## src/rtl/xuanze_pkg.sv

```systemverilog
// Shared constants and helpers for the xuanze channel selector.
// Both the arbiter and its bus interface import this package.
package xuanze_pkg;

   localparam logic MODE_FIXED = 1'b0;
   localparam logic MODE_RR    = 1'b1;

   // Channel-index width; a two-channel selector still needs one bit.
   function automatic int sel_width(input int nch);
      return (nch <= 2) ? 1 : $clog2(nch);
   endfunction

endpackage

```

## src/rtl/xuanze_arb_if.sv

```systemverilog
// Producer/consumer bundle for xuanze_arb: per-channel valid/ready inputs,
// one registered output channel, and the runtime mode/select controls.
interface xuanze_arb_if
   import xuanze_pkg::*;
#(
   parameter int WIDTH = 32,
   parameter int NCH   = 4
);
   localparam int SELW = sel_width(NCH);

   logic                 mode;
   logic [SELW-1:0]      sel;
   logic [NCH-1:0]       in_valid;
   logic [NCH*WIDTH-1:0] in_data;
   logic [NCH-1:0]       in_ready;
   logic                 out_valid;
   logic [WIDTH-1:0]     out_data;
   logic [SELW-1:0]      out_ch;
   logic                 out_ready;

   modport master (
      output mode, sel, in_valid, in_data, out_ready,
      input  in_ready, out_valid, out_data, out_ch
   );

   modport slave (
      input  mode, sel, in_valid, in_data, out_ready,
      output in_ready, out_valid, out_data, out_ch
   );

endinterface

```

## src/rtl/rr_pick.sv

```systemverilog
// Rotating-priority encoder: returns the first asserted request found when
// scanning upward from ptr and wrapping at NCH (not at a power of two).
module rr_pick #(
   parameter int NCH  = 4,
   parameter int SELW = 2
) (
   input  logic [NCH-1:0]  req,
   input  logic [SELW-1:0] ptr,
   output logic            gnt_vld,
   output logic [SELW-1:0] gnt_idx
);

   int idx;

   always_comb begin
      // NOTE: every output gets a default before the loop so no path leaves
      // it unassigned, which would otherwise infer a latch.
      gnt_vld = 1'b0;
      gnt_idx = '0;
      idx     = 0;
      // Scan from the farthest offset down so the nearest request wins last.
      for (int k = NCH - 1; k >= 0; k--) begin
         idx = int'(ptr) + k;
         if (idx >= NCH) idx = idx - NCH;
         if (req[idx]) begin
            gnt_vld = 1'b1;
            gnt_idx = SELW'(idx);
         end
      end
   end

endmodule

```

## src/rtl/xuanze_arb.sv

```systemverilog
// N-channel registered selector: fixed-select or round-robin grant feeding a
// one-entry output register with full-throughput valid/ready handshake.
module xuanze_arb
   import xuanze_pkg::*;
#(
   parameter int WIDTH = 32,
   parameter int NCH   = 4
) (
   input  logic        clk,
   input  logic        rst,
   xuanze_arb_if.slave bus
);
   localparam int SELW = sel_width(NCH);

   logic [SELW-1:0] ptr;
   logic [NCH-1:0]  fixed_req;
   logic [NCH-1:0]  pick_req;
   logic [SELW-1:0] pick_ptr;
   logic            gnt_vld;
   logic [SELW-1:0] gnt_idx;
   logic            can_accept;
   logic            take;

   // Fixed mode reuses the encoder with only the selected request visible;
   // a sel beyond NCH-1 matches no channel and therefore never grants.
   always_comb begin
      for (int i = 0; i < NCH; i++)
         fixed_req[i] = bus.in_valid[i] && (bus.sel == SELW'(i));
   end

   assign pick_req = (bus.mode == MODE_RR) ? bus.in_valid : fixed_req;
   assign pick_ptr = (bus.mode == MODE_RR) ? ptr : '0;

   rr_pick #(.NCH(NCH), .SELW(SELW)) u_pick (
      .req     (pick_req),
      .ptr     (pick_ptr),
      .gnt_vld (gnt_vld),
      .gnt_idx (gnt_idx)
   );

   assign can_accept = !bus.out_valid || bus.out_ready;
   assign take       = !rst && can_accept && gnt_vld;

   always_comb begin
      for (int i = 0; i < NCH; i++)
         bus.in_ready[i] = take && (gnt_idx == SELW'(i));
   end

   always_ff @(posedge clk) begin
      // NOTE: registered state uses non-blocking assignments so every flop
      // samples the pre-edge values regardless of statement order.
      if (rst) begin
         bus.out_valid <= 1'b0;
         bus.out_data  <= '0;
         bus.out_ch    <= '0;
         ptr           <= '0;
      end else if (take) begin
         bus.out_valid <= 1'b1;
         bus.out_data  <= bus.in_data[int'(gnt_idx)*WIDTH +: WIDTH];
         bus.out_ch    <= gnt_idx;
         if (bus.mode == MODE_RR)
            ptr <= (gnt_idx == SELW'(NCH - 1)) ? '0 : gnt_idx + 1'b1;
      end else if (bus.out_valid && bus.out_ready) begin
         bus.out_valid <= 1'b0;
      end
   end

endmodule
```

## src/flat_wrapper.sv

```systemverilog
// flat-port wrapper written by rule: the top's interface ports become plain ports
module xuanze_arb_flat import xuanze_pkg::*;
#(
   parameter int WIDTH = 32,
   parameter int NCH   = 4
)
  (clk, rst, bus_mode, bus_sel, bus_in_valid, bus_in_data, bus_out_ready, bus_in_ready, bus_out_valid, bus_out_data, bus_out_ch);
  xuanze_arb_if #(.WIDTH(WIDTH), .NCH(NCH)) bus_i ();
  input  logic clk;
  input  logic rst;
  input wire logic [$bits(bus_i.mode)-1:0] bus_mode;
  input wire logic [$bits(bus_i.sel)-1:0] bus_sel;
  input wire logic [$bits(bus_i.in_valid)-1:0] bus_in_valid;
  input wire logic [$bits(bus_i.in_data)-1:0] bus_in_data;
  input wire logic [$bits(bus_i.out_ready)-1:0] bus_out_ready;
  output wire logic [$bits(bus_i.in_ready)-1:0] bus_in_ready;
  output wire logic [$bits(bus_i.out_valid)-1:0] bus_out_valid;
  output wire logic [$bits(bus_i.out_data)-1:0] bus_out_data;
  output wire logic [$bits(bus_i.out_ch)-1:0] bus_out_ch;
  assign bus_i.mode = bus_mode;
  assign bus_i.sel = bus_sel;
  assign bus_i.in_valid = bus_in_valid;
  assign bus_i.in_data = bus_in_data;
  assign bus_i.out_ready = bus_out_ready;
  assign bus_in_ready = bus_i.in_ready;
  assign bus_out_valid = bus_i.out_valid;
  assign bus_out_data = bus_i.out_data;
  assign bus_out_ch = bus_i.out_ch;
  xuanze_arb #(.WIDTH(WIDTH), .NCH(NCH)) u_core (.clk(clk), .rst(rst), .bus(bus_i));
endmodule
```

## config.mk

```make
export PLATFORM = ihp-sg13g2
export DESIGN_NAME = xuanze_arb_flat
export DESIGN_NICKNAME = d
export VERILOG_FILES = /design/src/rtl/xuanze_pkg.sv /design/src/rtl/xuanze_arb_if.sv /design/src/rtl/rr_pick.sv /design/src/rtl/xuanze_arb.sv /design/src/flat_wrapper.sv
export SDC_FILE = /design/constraint.sdc
export NUM_CORES = 1
export LEC_CHECK = 0
export ABC_CLOCK_PERIOD_IN_PS = 2800
export BUFFER_PORTS_ARGS = -buffer_cell sg13g2_buf_4
export CORE_MARGIN = 22
export CORE_UTILIZATION = 50
export CTS_CLUSTER_DIAMETER = 120
export CTS_CLUSTER_SIZE = 7
export DETAILED_ROUTE_END_ITERATION = 12
export PLACE_DENSITY_LB_ADDON = 0.2
export SLEW_MARGIN = 20
export SYNTH_ARGS = -nofsm -noshare
export SYNTH_HDL_FRONTEND = slang
export SYNTH_SLANG_ARGS = --single-unit
export TNS_END_PERCENT = 20
```

## constraint.sdc

```tcl
create_clock -name clk -period 2.8 [get_ports clk]
set_input_delay 0 -clock clk [delete_from_list [all_inputs] [get_ports clk]]
set_output_delay 0 -clock clk [all_outputs]
set_load 0.005 [all_outputs]
```

; Word level (Yosys, flattened, before mapping)
; Cells that the tools add are included.
[word_totals]
output_inout_bits = 39
word_cells = 74
in_bits = 138
ff_bits = 37
[classes]
reduce_logical = 18
eq_ne = 6
n_mux = 29
addsub = 8
n_lt_le_gt_ge = 8
shifts = 1
[op_table]
columns = operator, count
row1 = $lt A32 B4 Y1 const B, 4
row2 = $mux W32, 4
row3 = $shiftx A128 B8 Y32, 1
row4 = $ge A32 B4 Y1 const B, 1
row5 = $sub A32 B4 Y32 const B, 1
row6 = $mux W1, 14
row7 = $mux W2, 6
row8 = $logic_and A1 B1 Y1, 11
row9 = $bmux W1 S2, 4
row10 = $eq A2 B2 Y1 const B, 4
row11 = $sub A3 B3 Y4 const B, 2
row12 = $add A2 B2 Y3 const B, 2
row13 = $ge A3 B3 Y1 const B, 2
row14 = $eq A2 B1 Y1 const B, 2
row15 = $logic_not A2 Y1, 2
row16 = $mux W4, 1
row17 = $sub A2 B3 Y4 const B, 1
row18 = $add A2 B1 Y3 const B, 1
row19 = $ge A2 B3 Y1 const B, 1
row20 = $add A2 B1 Y2 const B, 1
row21 = $logic_not A1 Y1, 2
row22 = $reduce_and A2 Y1, 1
row23 = $reduce_bool A2 Y1, 1
row24 = $logic_or A1 B1 Y1, 1

; Longest topological paths before layout
; Gate-level depths: netlist of the first run.
[depth]
depth_word = 13
mapped_depth = 12
ltp_nobuf = 7

; Cells and area by module
; Synthesis of the first run repeated with hierarchy kept, for this count alone.
[hier_totals]
cells_unflattened = 235
area_unflattened_um2 = 4755.5
[by_module_without_submodules]
columns = module, area_each_um2, seq_area_each_um2, cells_per_inst, instances
row1 = xuanze_arb, 4624.9, 1812.6, 223, 1
row2 = rr_pick, 130.6, 0.0, 12, 1

; Worst setup path before layout of the first run
; OpenSTA, ideal clock, no wires.
[synth_path]
path_kind = register -> register
startpoint = reg u_core.ptr[0]
endpoint = reg u_core.bus.out_data[4] (netlist name)
t_required_ns = 2.662
n_path_buf = 3
slack_ns = 1.269
path_stages_with_launch = 11
setup_ns = 0.138
t_arrival_ns = 1.392
period_less_slack_ns = 1.531
cell_sequence = dfrbpq_1 > buf_8 > nor2b_2 > a221oi_1 > nand4_1 > a21o_1 > nand4_1 > buf_4 > buf_16 > mux2_1 > a221oi_1
[synth_between]
elab_chain_cells = 12
word_cells_on_any_way = 38
cone_classes = add/sub: 7 / order compare: 4 / shift: 1 / mux: 25 / reduce/logical: 1
[synth_rtl]
columns = element, line
row1 = from (decl), xuanze_arb.sv:15  ; logic [SELW-1:0] ptr;
row2 = from (signal assigned), xuanze_arb.sv:62  ; ptr <= (gnt_idx == SELW'(NCH - 1)) ? '0 : gnt_idx + 1'b1;
row3 = $mux W2 (*), xuanze_arb.sv:32  ; assign pick_ptr = (bus.mode == MODE_RR) ? ptr : '0;
row4 = $add A2 B2 Y3, rr_pick.sv:23  ; idx = int'(ptr) + k;
row5 = $sub A32 B4 Y32 or $ge A32 B4 Y1 (tied branches), rr_pick.sv:24  ; if (idx >= NCH) idx = idx - NCH;
row6 = $mux W32, rr_pick.sv:24
row7 = $bmux W1 S2, rr_pick.sv:25  ; if (req[idx]) begin
row8 = $mux W1 (not written as such) (2 in series), rr_pick.sv:25
row9 = $mux W2 or $mux W1 (tied branches) (4 in series), rr_pick.sv:25
row10 = $shiftx A128 B8 Y32 or $logic_and A1 B1 Y1 (tied branches), "xuanze_arb.sv:59, xuanze_arb.sv:42"
; Every way passes the cells marked *; elsewhere a longest branch is shown, timed or not. The select of a mux whose other input is x is not followed.
; A chain may end at the register's enable or synchronous reset.

; Worst setup path after layout of the first run
[layout_path]
startpoint = reg u_core.ptr[0]
endpoint = out bus_in_ready[0]
[layout_between]
elab_chain_cells = 13
word_cells_on_any_way = 39
cone_classes = add/sub: 7 / order compare: 4 / mux: 25 / reduce/logical: 3
[layout_rtl]
columns = element, line
row1 = $mux W2 (*), xuanze_arb.sv:32
row2 = $add A2 B2 Y3, rr_pick.sv:23
row3 = $sub A32 B4 Y32 or $ge A32 B4 Y1 (tied branches), rr_pick.sv:24
row4 = $mux W32, rr_pick.sv:24
row5 = $bmux W1 S2, rr_pick.sv:25
row6 = $mux W1 (not written as such) (2 in series), rr_pick.sv:25
row7 = $mux W2 or $mux W1 (tied branches) (4 in series), rr_pick.sv:25
row8 = $logic_not A2 Y1 or $logic_and A1 B1 Y1 (tied branches), "xuanze_arb.sv:46, xuanze_arb.sv:42"
row9 = $logic_and A1 B1 Y1 (*), xuanze_arb.sv:46  ; bus.in_ready[i] = take && (gnt_idx == SELW'(i));
row10 = to (decl), flat_wrapper.sv:16  ; output wire logic [$bits(bus_i.in_ready)-1:0] bus_in_ready;
; Marks and branches as above.

==> results of run 1 <==
cells by family (layout without fill, tap and decap cells):
family                 Yosys count  in the layout  synth area share (%)
multiplexers                    66             66                  20.1
AND/OR/NAND/NOR                142            142                  21.8
flip-flops                      37             37                  30.4
other                            1             37                 0.122
XOR/XNOR                         1              1                 0.243
AO/OA/AOI/OAI                   50             50                  11.0
buffers and inverters          105            306                  16.4
per-layer routing:
layer	global-route usage (%)	share of wire (%)
Metal5	0	0.078
Metal4	0.136	3.7
Metal3	14.3	43
Metal2	24.9	54
through the flow:
| stage | cells | util, % | area [um2] | hold slack [ns] |
|---|---|---|---|---|
| 2_1_floorplan | 438 | - | 6230 | 0.150 |
| 3_3_place_gp | 626 | 74.2 | 8550 | 0.235 |
| 3_5_place_dp | 626 | 74.2 | 8550 | 0.237 |
| 4_1_cts | 638 | 75.4 | 8700 | 0.00338 |
| 5_1_grt | 639 | 75.6 | 8720 | 0.0000472 |
| 6_report | 639 | 75.6 | 8720 | 0.0151 |
cells in the mapped netlist, drive strengths merged:
cell / instances / area (um2)
nand3b: 2 / 25.4
and2: 6 / 54.4
and3: 3 / 38.1
nand2b: 34 / 308
nor2: 7 / 54.4
a22oi: 4 / 43.4
or2: 2 / 18.1
nor3: 66 / 599
a221oi: 35 / 508
inv: 65 / 354
nand4: 4 / 43.5
dfrbpq: 37 / 1810
a21o: 2 / 25.4
xnor2: 1 / 14.5
tiehi: 1 / 7.26
or4: 1 / 14.5
nand2: 8 / 61.7
a21oi: 4 / 36.3
nor2b: 9 / 85.3
o21ai: 5 / 45.4
buf: 40 / 624
mux2: 66 / 1200
area by class of cell:
cell class	instances	share of cell area, %
clock buffers	9	1.50
inverters	65	4.06
multi-input cells	259	36.4
tie cells	37	3.08
flip-flops and latches	37	20.8
repair buffers	229	34.0
clock inverters	3	0.187
worst min-delay path, cell delays in order:
cell and delay, ns:
buf_4 0.06, nand2b_1 0.07, a21oi_1 0.06
sequential cells by signal, summed over array words and instances, names as in the netlist:
name	count
u_core.bus.out_ch	2
u_core.bus.out_data	32
u_core.bus.out_valid	1
u_core.ptr	2
cell usage in the layout, fill, tap and decap left out, drive strengths merged:
master / synthesis / routed
nand4: 4 / 4
a21oi: 4 / 4
nand2b: 34 / 34
nand2: 8 / 8
or2: 2 / 2
xnor2: 1 / 1
nor3: 66 / 66
or4: 1 / 1
a221oi: 35 / 35
nand3b: 2 / 2
and3: 3 / 3
nor2: 7 / 7
and2: 6 / 6
inv: 65 / 68
a21o: 2 / 2
dlygate4sd3: 0 / 1
buf: 40 / 237
o21ai: 5 / 5
dfrbpq: 37 / 37
mux2: 66 / 66
a22oi: 4 / 4
nor2b: 9 / 9
tiehi: 1 / 37
power breakdown:
group | internal (W) | switching [W] | total (W)
clock network | 0.000121 | 0.000128 | 0.000249
logic | 0.000446 | 0.000288 | 0.000734
registers | 0.000851 | 0.0000394 | 0.000890
worst max-delay path by stage:
stage	to	startpoint	slack, ns	cells after the start
floorplan	u_core.bus.out_data[4]	u_core.ptr[0]	1.27	10
global route	bus_in_ready[0]	u_core.ptr[0]	0.38	10
CTS	bus_in_ready[0]	u_core.ptr[0]	0.57	10
finish	bus_in_ready[0]	u_core.ptr[0]	0.61	10
detailed placement	u_core.bus.out_data[1]	u_core.ptr[0]	0.68	9
global placement	u_core.bus.out_data[1]	u_core.ptr[0]	0.81	9
timing repair:
action                                  in CTS  in global routing
hold buffers                                 0                  1
endpoints found under the hold margin        0                  1
endpoints found under the setup margin       0                  0
==> key figures, run 1 <==
Status
  – Status: finished clean

Die
  – Row count: 28
  – I/O pin total: 177
  – Width of the die: 153 um
  – Starting density of the core: 51.8%
  – Tap cells: 0
  – Die area: 23500 um2
  – Core ar.: 11500 um2
  – Chip height: 153 um

Clocking
  – Clock Tree Buf Depth: 2
  – CTS tree: built
  – Post-CTS sizing: 0
  – CTS Sinks: 37
  – H-tree lvl count: 3
  – Worst skew pair latency: 0.22 ns
  – CTS Buf Count: 9
  – Worst-path clk slew: 0.04 ns
  – Post-CTS Setup Inserts: 0
  – Root Driver: buf_4

Worst setup path
  – CP max FO: 8
  – RR Endpoint: u_core.bus.out_data[1]
  – Arrival time at the worst endpoint: 2.19 ns
  – Crit path buffers/inverters: 4
  – Crit path top cell by count: buf_1
  – Worst reg2reg setup slack: 0.69 ns
  – Startpoint Class: register
  – Worst endpoint required time: 2.80 ns
  – CP Capture Type: output pin
  – R2R Path Start: u_core.ptr[0]
  – Worst path cell trace: mux2_1, a22oi_1, mux2_1, or2_1, nand4_1, buf_1, buf_1, buf_1, nor2b_1, buf_4
  – Slowest cell on the critical path: nand4_1
  – CP delay by family, top: buffers and inverters
  – Max incr delay on CP: 0.33 ns
  – FF-to-FF path depth: 9
  – CP Class: register to output pin

Yosys
  – Yosys reg bits: 37
  – Avg Cell Area, Syn: 14.9 um2
  – Sequential share of the synthesized area: 30.4%
  – Mapped Cells: 402
  – Yosys warnings: 1
  – Cell area after synthesis: 5970 um2
  – Post-synth cell types: 29

GRT
  – Vias in the first global route: 3569
  – Largest net degree at the start of global routing: 9
  – Initial antenna violation count: 0
  – Overall global routing resource usage: 9.51%
  – GRT Residual Overflow: 0
  – Global-route wire length before repair: 24800 um

Min path
  – Hold Path Class: input port to register
  – Hold depth: 3
  – Hold path startpoint: bus_out_ready
  – WHS Endpoint: u_core.bus.out_valid

Layout
  – Fill cells: 518
  – Fin nets: 776
  – Layout cell share with drive strength beyond 1: 30.0%
  – Area Growth Syn to Fin: 46.0%
  – Ant diodes: 0
  – Multi-input gate area: 3170 um2
  – Sequential cell area: 1810 um2

STA
  – Min cycle time layout: 2.19 ns
  – Setup-failing EPs final: 0
  – Final setup margin: 0.607 ns
  – Fin crit share: 78.3%
  – Max-fanout violation count: 0
  – Rel. slew slack: 85.3%
  – Fmax: 456 MHz
  – Setup TNS: 0 ns
  – Unrepaired setup endpoints after global routing: no
  – Final Skew: 0.00456 ns
  – Max-slew violations: 0
  – Hold Vio Cnt, Final: 0
  – Worst-Margin Slew: 0.368 ns

Detailed routing
  – Metal3 routed WL: 7110 um
  – Final ANT Viol Nets: 0
  – Pre-antenna DRT Iters: 4
  – DR vias: 3523
  – DRT Metal2 WL: 8910 um
  – Drt total wl: 16600 um
  – Vias/cell: 5.51
  – WL Metal4: 617 um
  – DRC violations left: 0
  – Detailed Route Iter0 Violations: 243
  – Drt wl/cell: 26.0 um

Power and ir drop
  – Pleak: 249 nW
  – PD cells: 215 nW/um2
  – Total power: 0.00187 W
  – Max IR drop VDD: 4990 uV

Job
  – Max Cap Viol: 0

Place
  – I/O Buffers: 176
  – Hpwl dp: 14300 um
  – Pre-CTS setup slack: 0.682 ns
  – Placer Congestion: 0.598
Note: power is estimated with default switching activity, not from simulation.
==> inputs of run 2 (changes only) <==
- ABC_CLOCK_PERIOD_IN_PS: 2800 -> 1900
- CORE_UTILIZATION: 50 -> 45
- clock period: 2.8 -> 1.9 ns (I/O delays scaled with it)
==> run 2 against run 1 <==
Global-route usage decreased by 0.52 points. Largest cell class unchanged. Via count increased by 1.4%. Register-to-register slack got worse by 0.61 ns. Sequential power increased by 47%. Clock skew increased by 0.0021 ns. Sequential cell count unchanged. Worst hold slack improved by 0.0072 ns.
==> key figures, run 2 (same netlist as run 1, synthesis figures left out) <==
GRT
  – Initial antenna violation count: 0
  – Metal3 Use GR: 12.9%
  – Vias in the first global route: 3728
  – Overall global routing resource usage: 8.99%
  – Grt Metal4 use: 0.232%
  – Largest net degree at the start of global routing: 9
  – Grt Metal2 use: 24.2%
  – GRT Residual Overflow: 0
  – Global-route wire length before repair: 25800 um
  – Gr busiest metal: Metal2

Place
  – I/O Buffers: 176
  – Pre-CTS setup slack: 0.0577 ns
  – Placer Congestion: 0.592
  – Hpwl dp: 14700 um

STA
  – Hold Vio Cnt, Final: 0
  – Worst-Margin Slew: 0.294 ns
  – Rel. slew slack: 88.3%
  – Fin crit share: 95.6%
  – Final setup margin: 0.0837 ns
  – Max-fanout violation count: 0
  – Setup-failing EPs final: 0
  – Max-slew violations: 0
  – Min cycle time layout: 1.82 ns
  – Final Skew: 0.00665 ns
  – Fmax: 551 MHz

Layout
  – Area Growth Syn to Fin: 49.1%
  – Largest registers: u_core.bus.out_data: 32 flops, u_core.bus.out_ch: 2 flops, u_core.ptr: 2 flops
  – Max FFs per register: 32
  – Most common cell after layout, fill and taps aside: buf_4
  – Fin nets: 794
  – Fill cells: 665
  – Commonest non-fill, non-tap cells in the layout: buf_4, inv_1, mux2_1, nor3_1, buf_1
  – Largest register by flop count: u_core.bus.out_data
  – Ant diodes: 0
  – Layout cell share with drive strength beyond 1: 31.4%

Die
  – Starting density of the core: 45.9%
  – Die area: 25300 um2
  – I/O pin total: 177
  – Row count: 30
  – Tap cells: 0
  – Chip height: 159 um
  – Core ar.: 13000 um2
  – Width of the die: 159 um

Clocking
  – CTS tree: built
  – CTS Buf Count: 9
  – Clock Tree Buf Depth: 2
  – Root Driver: buf_4
  – Worst-path clk slew: 0.05 ns
  – CTS Sinks: 37
  – Worst skew pair latency: 0.23 ns
  – H-tree lvl count: 3

Power and ir drop
  – Max IR drop VDD: 10600 uV
  – Switching Power: 0.000679 W
  – PD cells: 315 nW/um2
  – Int Power: 0.00212 W
  – Sequential Power Share: 46.9%
  – Net Sw Frac: 24.2%
  – Total power: 0.00280 W
  – Logic pwr share: 40.1%
  – Pleak: 325 nW
  – Clock power frac: 13.0%

Min path
  – Hold depth: 4
  – Hold Path Class: input port to register
  – WHS Endpoint: u_core.bus.out_data[30]
  – Hold path startpoint: bus_in_data[126]

Detailed routing
  – Detailed Route Iter0 Violations: 296
  – Vias/cell: 5.44
  – Drt total wl: 17000 um
  – Pre-antenna DRT Iters: 4
  – DR vias: 3571
  – Drt wl/cell: 25.9 um
  – Final ANT Viol Nets: 0
  – DRC violations left: 0

Worst setup path
  – R2R Path Start: u_core.ptr[0]
  – Slowest cell on the critical path: dfrbpq_2
  – Startpoint Class: register
  – Worst reg2reg setup slack: 0.08 ns
  – CP delay by family, top: buffers and inverters
  – Crit path top cell by count: buf_1
  – CP Capture Type: register
  – Crit path buffers/inverters: 5
  – Arrival time at the worst endpoint: 1.91 ns
  – Max incr delay on CP: 0.21 ns
  – CP max FO: 8
  – CP Class: register to register
  – Worst path cell trace: buf_2, and3_1, a221oi_1, buf_1, nand2_1, o21ai_1, buf_8, buf_1, buf_1, nor3_1, mux2_1, a221oi_1
  – RR Endpoint: u_core.bus.out_data[30]
  – FF-to-FF path depth: 12
  – Worst endpoint required time: 1.99 ns

Status
  – Status: finished clean

Job
  – Max Cap Viol: 0
==> run 2: timing repair <==
item | 4_1_cts | 5_1_grt
hold buffers | 1 | 0
hold endpoints to repair | 1 | 0
endpoints found under the setup margin | 0 | 35
resized for setup | 0 | 12
setup buffers | 0 | 5
==> run 2: layout make-up <==
cell class	count	area (um2)	share of cell area, %
Tie cell	37	269	3.02
Inverter	65	354	3.97
Multi-Input combinational cell	259	3170	35.6
Clock buffer	9	131	1.47
Sequential cell	37	1810	20.4
Timing Repair Buffer	247	3150	35.3
Clock inverter	3	16.3	0.183
==> run 2: worst min-delay path, cell delays in order <==
cell      delay (ns)
buf_4           0.06
inv_1           0.03
mux2_1          0.08
a221oi_1        0.05
==> run 2: routing by layer <==
| metal | part of all wire [%] | wire length [um] |
|---|---|---|
| Metal2 | 56 | 9530 |
| Metal3 | 40 | 6850 |
| Metal5 | 0.035 | 6 |
| Metal4 | 3.7 | 623 |
==> run 2: how the worst max path moves through the flow <==
stage	depth (start not counted)	from	end
detailed placement	9	u_core.ptr[0]	u_core.bus.out_data[12]
floorplan	10	u_core.ptr[0]	u_core.bus.out_data[4]
global placement	10	u_core.ptr[0]	u_core.bus.out_data[13]
CTS	11	u_core.ptr[0]	bus_in_ready[0]
finish	12	u_core.ptr[0]	u_core.bus.out_data[30]
global route	12	u_core.ptr[0]	bus_in_ready[1]
==> run 2: power by group through the flow <==
stage,Sequential (W),Clock (W),Combinational (W)
6_report,0.00131,0.000364,0.00112
3_3_place_gp,0.00132,0,0.00108
3_5_place_dp,0.00133,0,0.00110
2_1_floorplan,0.00131,0,0.000737
4_1_cts,0.00132,0.000378,0.00111
5_1_grt,0.00133,0.000409,0.00121
==> run 2: stage by stage <==
stage	util (%)	setup TNS, ns	instance area (um2)	hold slack [ns]	instances
2_1_floorplan	-	0	6230	0.150	438
3_3_place_gp	66.7	0	8670	0.235	639
3_5_place_dp	66.7	0	8670	0.237	639
4_1_cts	67.9	0	8840	0.0128	652
5_1_grt	68.4	-0.0504	8900	0.0101	657
6_report	68.4	0	8900	0.0223	657
==> inputs of run 3 (changes only) <==
- CAP_MARGIN: not set -> 0
- SETUP_SLACK_MARGIN: not set -> 0.3
==> run 3 against run 2 <==
Clock skew barely moved. Via count rose by 2.9%. Combinational power rose by 14%. Critical path depth rose by 1. Final cell count rose by 2.3%. Register-to-register slack improved by 0.07 ns. Global-route usage rose by 0.29 points. Utilization rose by 3.2 points. Clock-buffer cell count did not move. Sequential share of layout area fell by 0.91 points. Critical path type unchanged. Critical endpoint is now u_core.bus.out_data[6].
==> key figures, run 3 (same netlist as run 1, synthesis figures left out) <==
Status
  – Status: finished clean

Detailed routing
  – Drt total wl: 17700 um
  – Metal3 routed WL: 7060 um
  – WL Metal4: 764 um
  – Final ANT Viol Nets: 0
  – Drt wl/cell: 26.4 um
  – DRT Metal2 WL: 9900 um
  – DRC violations left: 0
  – Vias/cell: 5.47
  – Detailed Route Iter0 Violations: 262
  – Top Metal Used: Metal4
  – DR vias: 3675
  – Pre-antenna DRT Iters: 4

Die
  – Core ar.: 13000 um2
  – Row count: 30
  – Chip height: 159 um
  – Tap cells: 0
  – Width of the die: 159 um
  – Starting density of the core: 45.9%
  – I/O pin total: 177
  – Die area: 25300 um2

Clocking
  – Clock Tree Buf Depth: 2
  – Worst skew pair latency: 0.23 ns
  – H-tree lvl count: 3
  – CTS Sinks: 37
  – Root Driver: buf_4
  – CTS Buf Count: 9
  – Worst-path clk slew: 0.05 ns
  – CTS tree: built

GRT
  – Largest net degree at the start of global routing: 9
  – Overall global routing resource usage: 9.27%
  – Initial antenna violation count: 0
  – Global-route wire length before repair: 26600 um
  – GRT Residual Overflow: 0
  – Vias in the first global route: 3829

Job
  – Max Cap Viol: 0

Layout
  – Commonest non-fill, non-tap cells in the layout: buf_4, inv_1, mux2_1, nor3_1, buf_1
  – Most common cell after layout, fill and taps aside: buf_4
  – Largest register by flop count: u_core.bus.out_data
  – Fin util: 71.6%
  – Largest registers: u_core.bus.out_data: 32 flops, u_core.bus.out_ch: 2 flops, u_core.ptr: 2 flops
  – Fill cells: 619
  – Multi-input gate area: 3180 um2
  – Area Growth Syn to Fin: 56.1%
  – Fin nets: 809
  – Max FFs per register: 32
  – Layout cell share with drive strength beyond 1: 34.5%
  – Ant diodes: 0
  – Sequential cell area: 1810 um2
  – Final non-filler cell total: 672

STA
  – Worst-Margin Slew: 0.279 ns
  – Hold Vio Cnt, Final: 0
  – Max-slew violations: 0
  – Setup TNS: 0 ns
  – Fmax: 572 MHz
  – Unrepaired setup endpoints after global routing: yes
  – Fin crit share: 92.0%
  – Hold slack: 0.0208 ns
  – Final Skew: 0.00654 ns
  – Max-fanout violation count: 0
  – Setup-failing EPs final: 0
  – Min cycle time layout: 1.75 ns
  – Rel. slew slack: 88.9%

Worst setup path
  – Crit path top cell by count: buf_8
  – CP Class: register to register
  – Worst endpoint required time: 1.98 ns
  – CP Capture Type: register
  – Max incr delay on CP: 0.22 ns
  – Slowest cell on the critical path: dfrbpq_2
  – CP max FO: 7
  – Startpoint Class: register
  – Arrival time at the worst endpoint: 1.83 ns
  – CP delay by family, top: buffers and inverters
  – Worst path cell trace: buf_8, and3_1, a221oi_1, buf_1, nand2_1, o21ai_1, buf_8, buf_8, buf_8, buf_2, nor3_1, mux2_1, a221oi_1
  – Crit path buffers/inverters: 6

Min path
  – Hold Path Class: input port to register

Place
  – Hpwl dp: 14700 um
  – Dpl cells: 639
  – I/O Buffers: 176
  – Placer Congestion: 0.592

Power and ir drop
  – Total power: 0.00297 W
  – Max IR drop VDD: 14000 uV
  – Pleak: 313 nW
  – PD cells: 318 nW/um2
==> run 3: changes by cell type in the layout (fill, tap and decap cells not counted), sizes merged <==
| cell | before | now |
|---|---|---|
| buf | 255 | 270 |
==> run 3: area by class of cell <==
type	count	area share, %
clock inverter	3	0.175
sequential	37	19.5
inverter	65	3.80
tie	37	2.88
timing repair buffer	262	38.1
clock buffer	9	1.40
multi-input combinational	259	34.2
==> run 3: routing by layer <==
metal   up-vias  track usage [%]
Metal3      133             13.0
Metal1     1920                -
Metal2     1622             25.3
Metal4        0            0.339
Metal5        -                0
==> run 3: final timing paths <==
kind                                              start                      end  slack, ns  depth (start not counted)
worst max-delay path                      u_core.ptr[0]   u_core.bus.out_data[6]       0.15                         13
worst min-delay path                   bus_in_data[126]  u_core.bus.out_data[30]       0.02                          4
worst max register to register            u_core.ptr[0]   u_core.bus.out_data[6]       0.15                         13
worst min register to register  u_core.bus.out_data[26]  u_core.bus.out_data[26]       0.32                          2
==> run 3: worst register-to-register path, delay by kind of cell (launching register included) <==
family / cells / stage delay, ns
buf+inv: 6 / 0.61
simple gates: 3 / 0.19
mux: 1 / 0.12
compound gates: 3 / 0.46
flops: 1 / 0.22
==> run 3: report_power, final <==
group	internal [W]	switching, W
Sequential	0.00125	0.0000612
Clock	0.000178	0.000193
Combinational	0.000817	0.000463
Total	0.00225	0.000717
==> run 3: through the flow <==
stage	area [um2]	setup WS [ns]
global placement	8670	0.176
CTS	9150	0.250
detailed placement	8670	0.0577
finish	9320	0.153
floorplan	6230	0.369
global route	9320	0.0659
==> run 3: what timing repair did <==
item	4_1_cts	5_1_grt
hold buffers	1	0
hold endpoints to repair	1	0
endpoints found under the setup margin	38	39
setup buffers	12	8
resized for setup	46	16
pin swaps	5	5
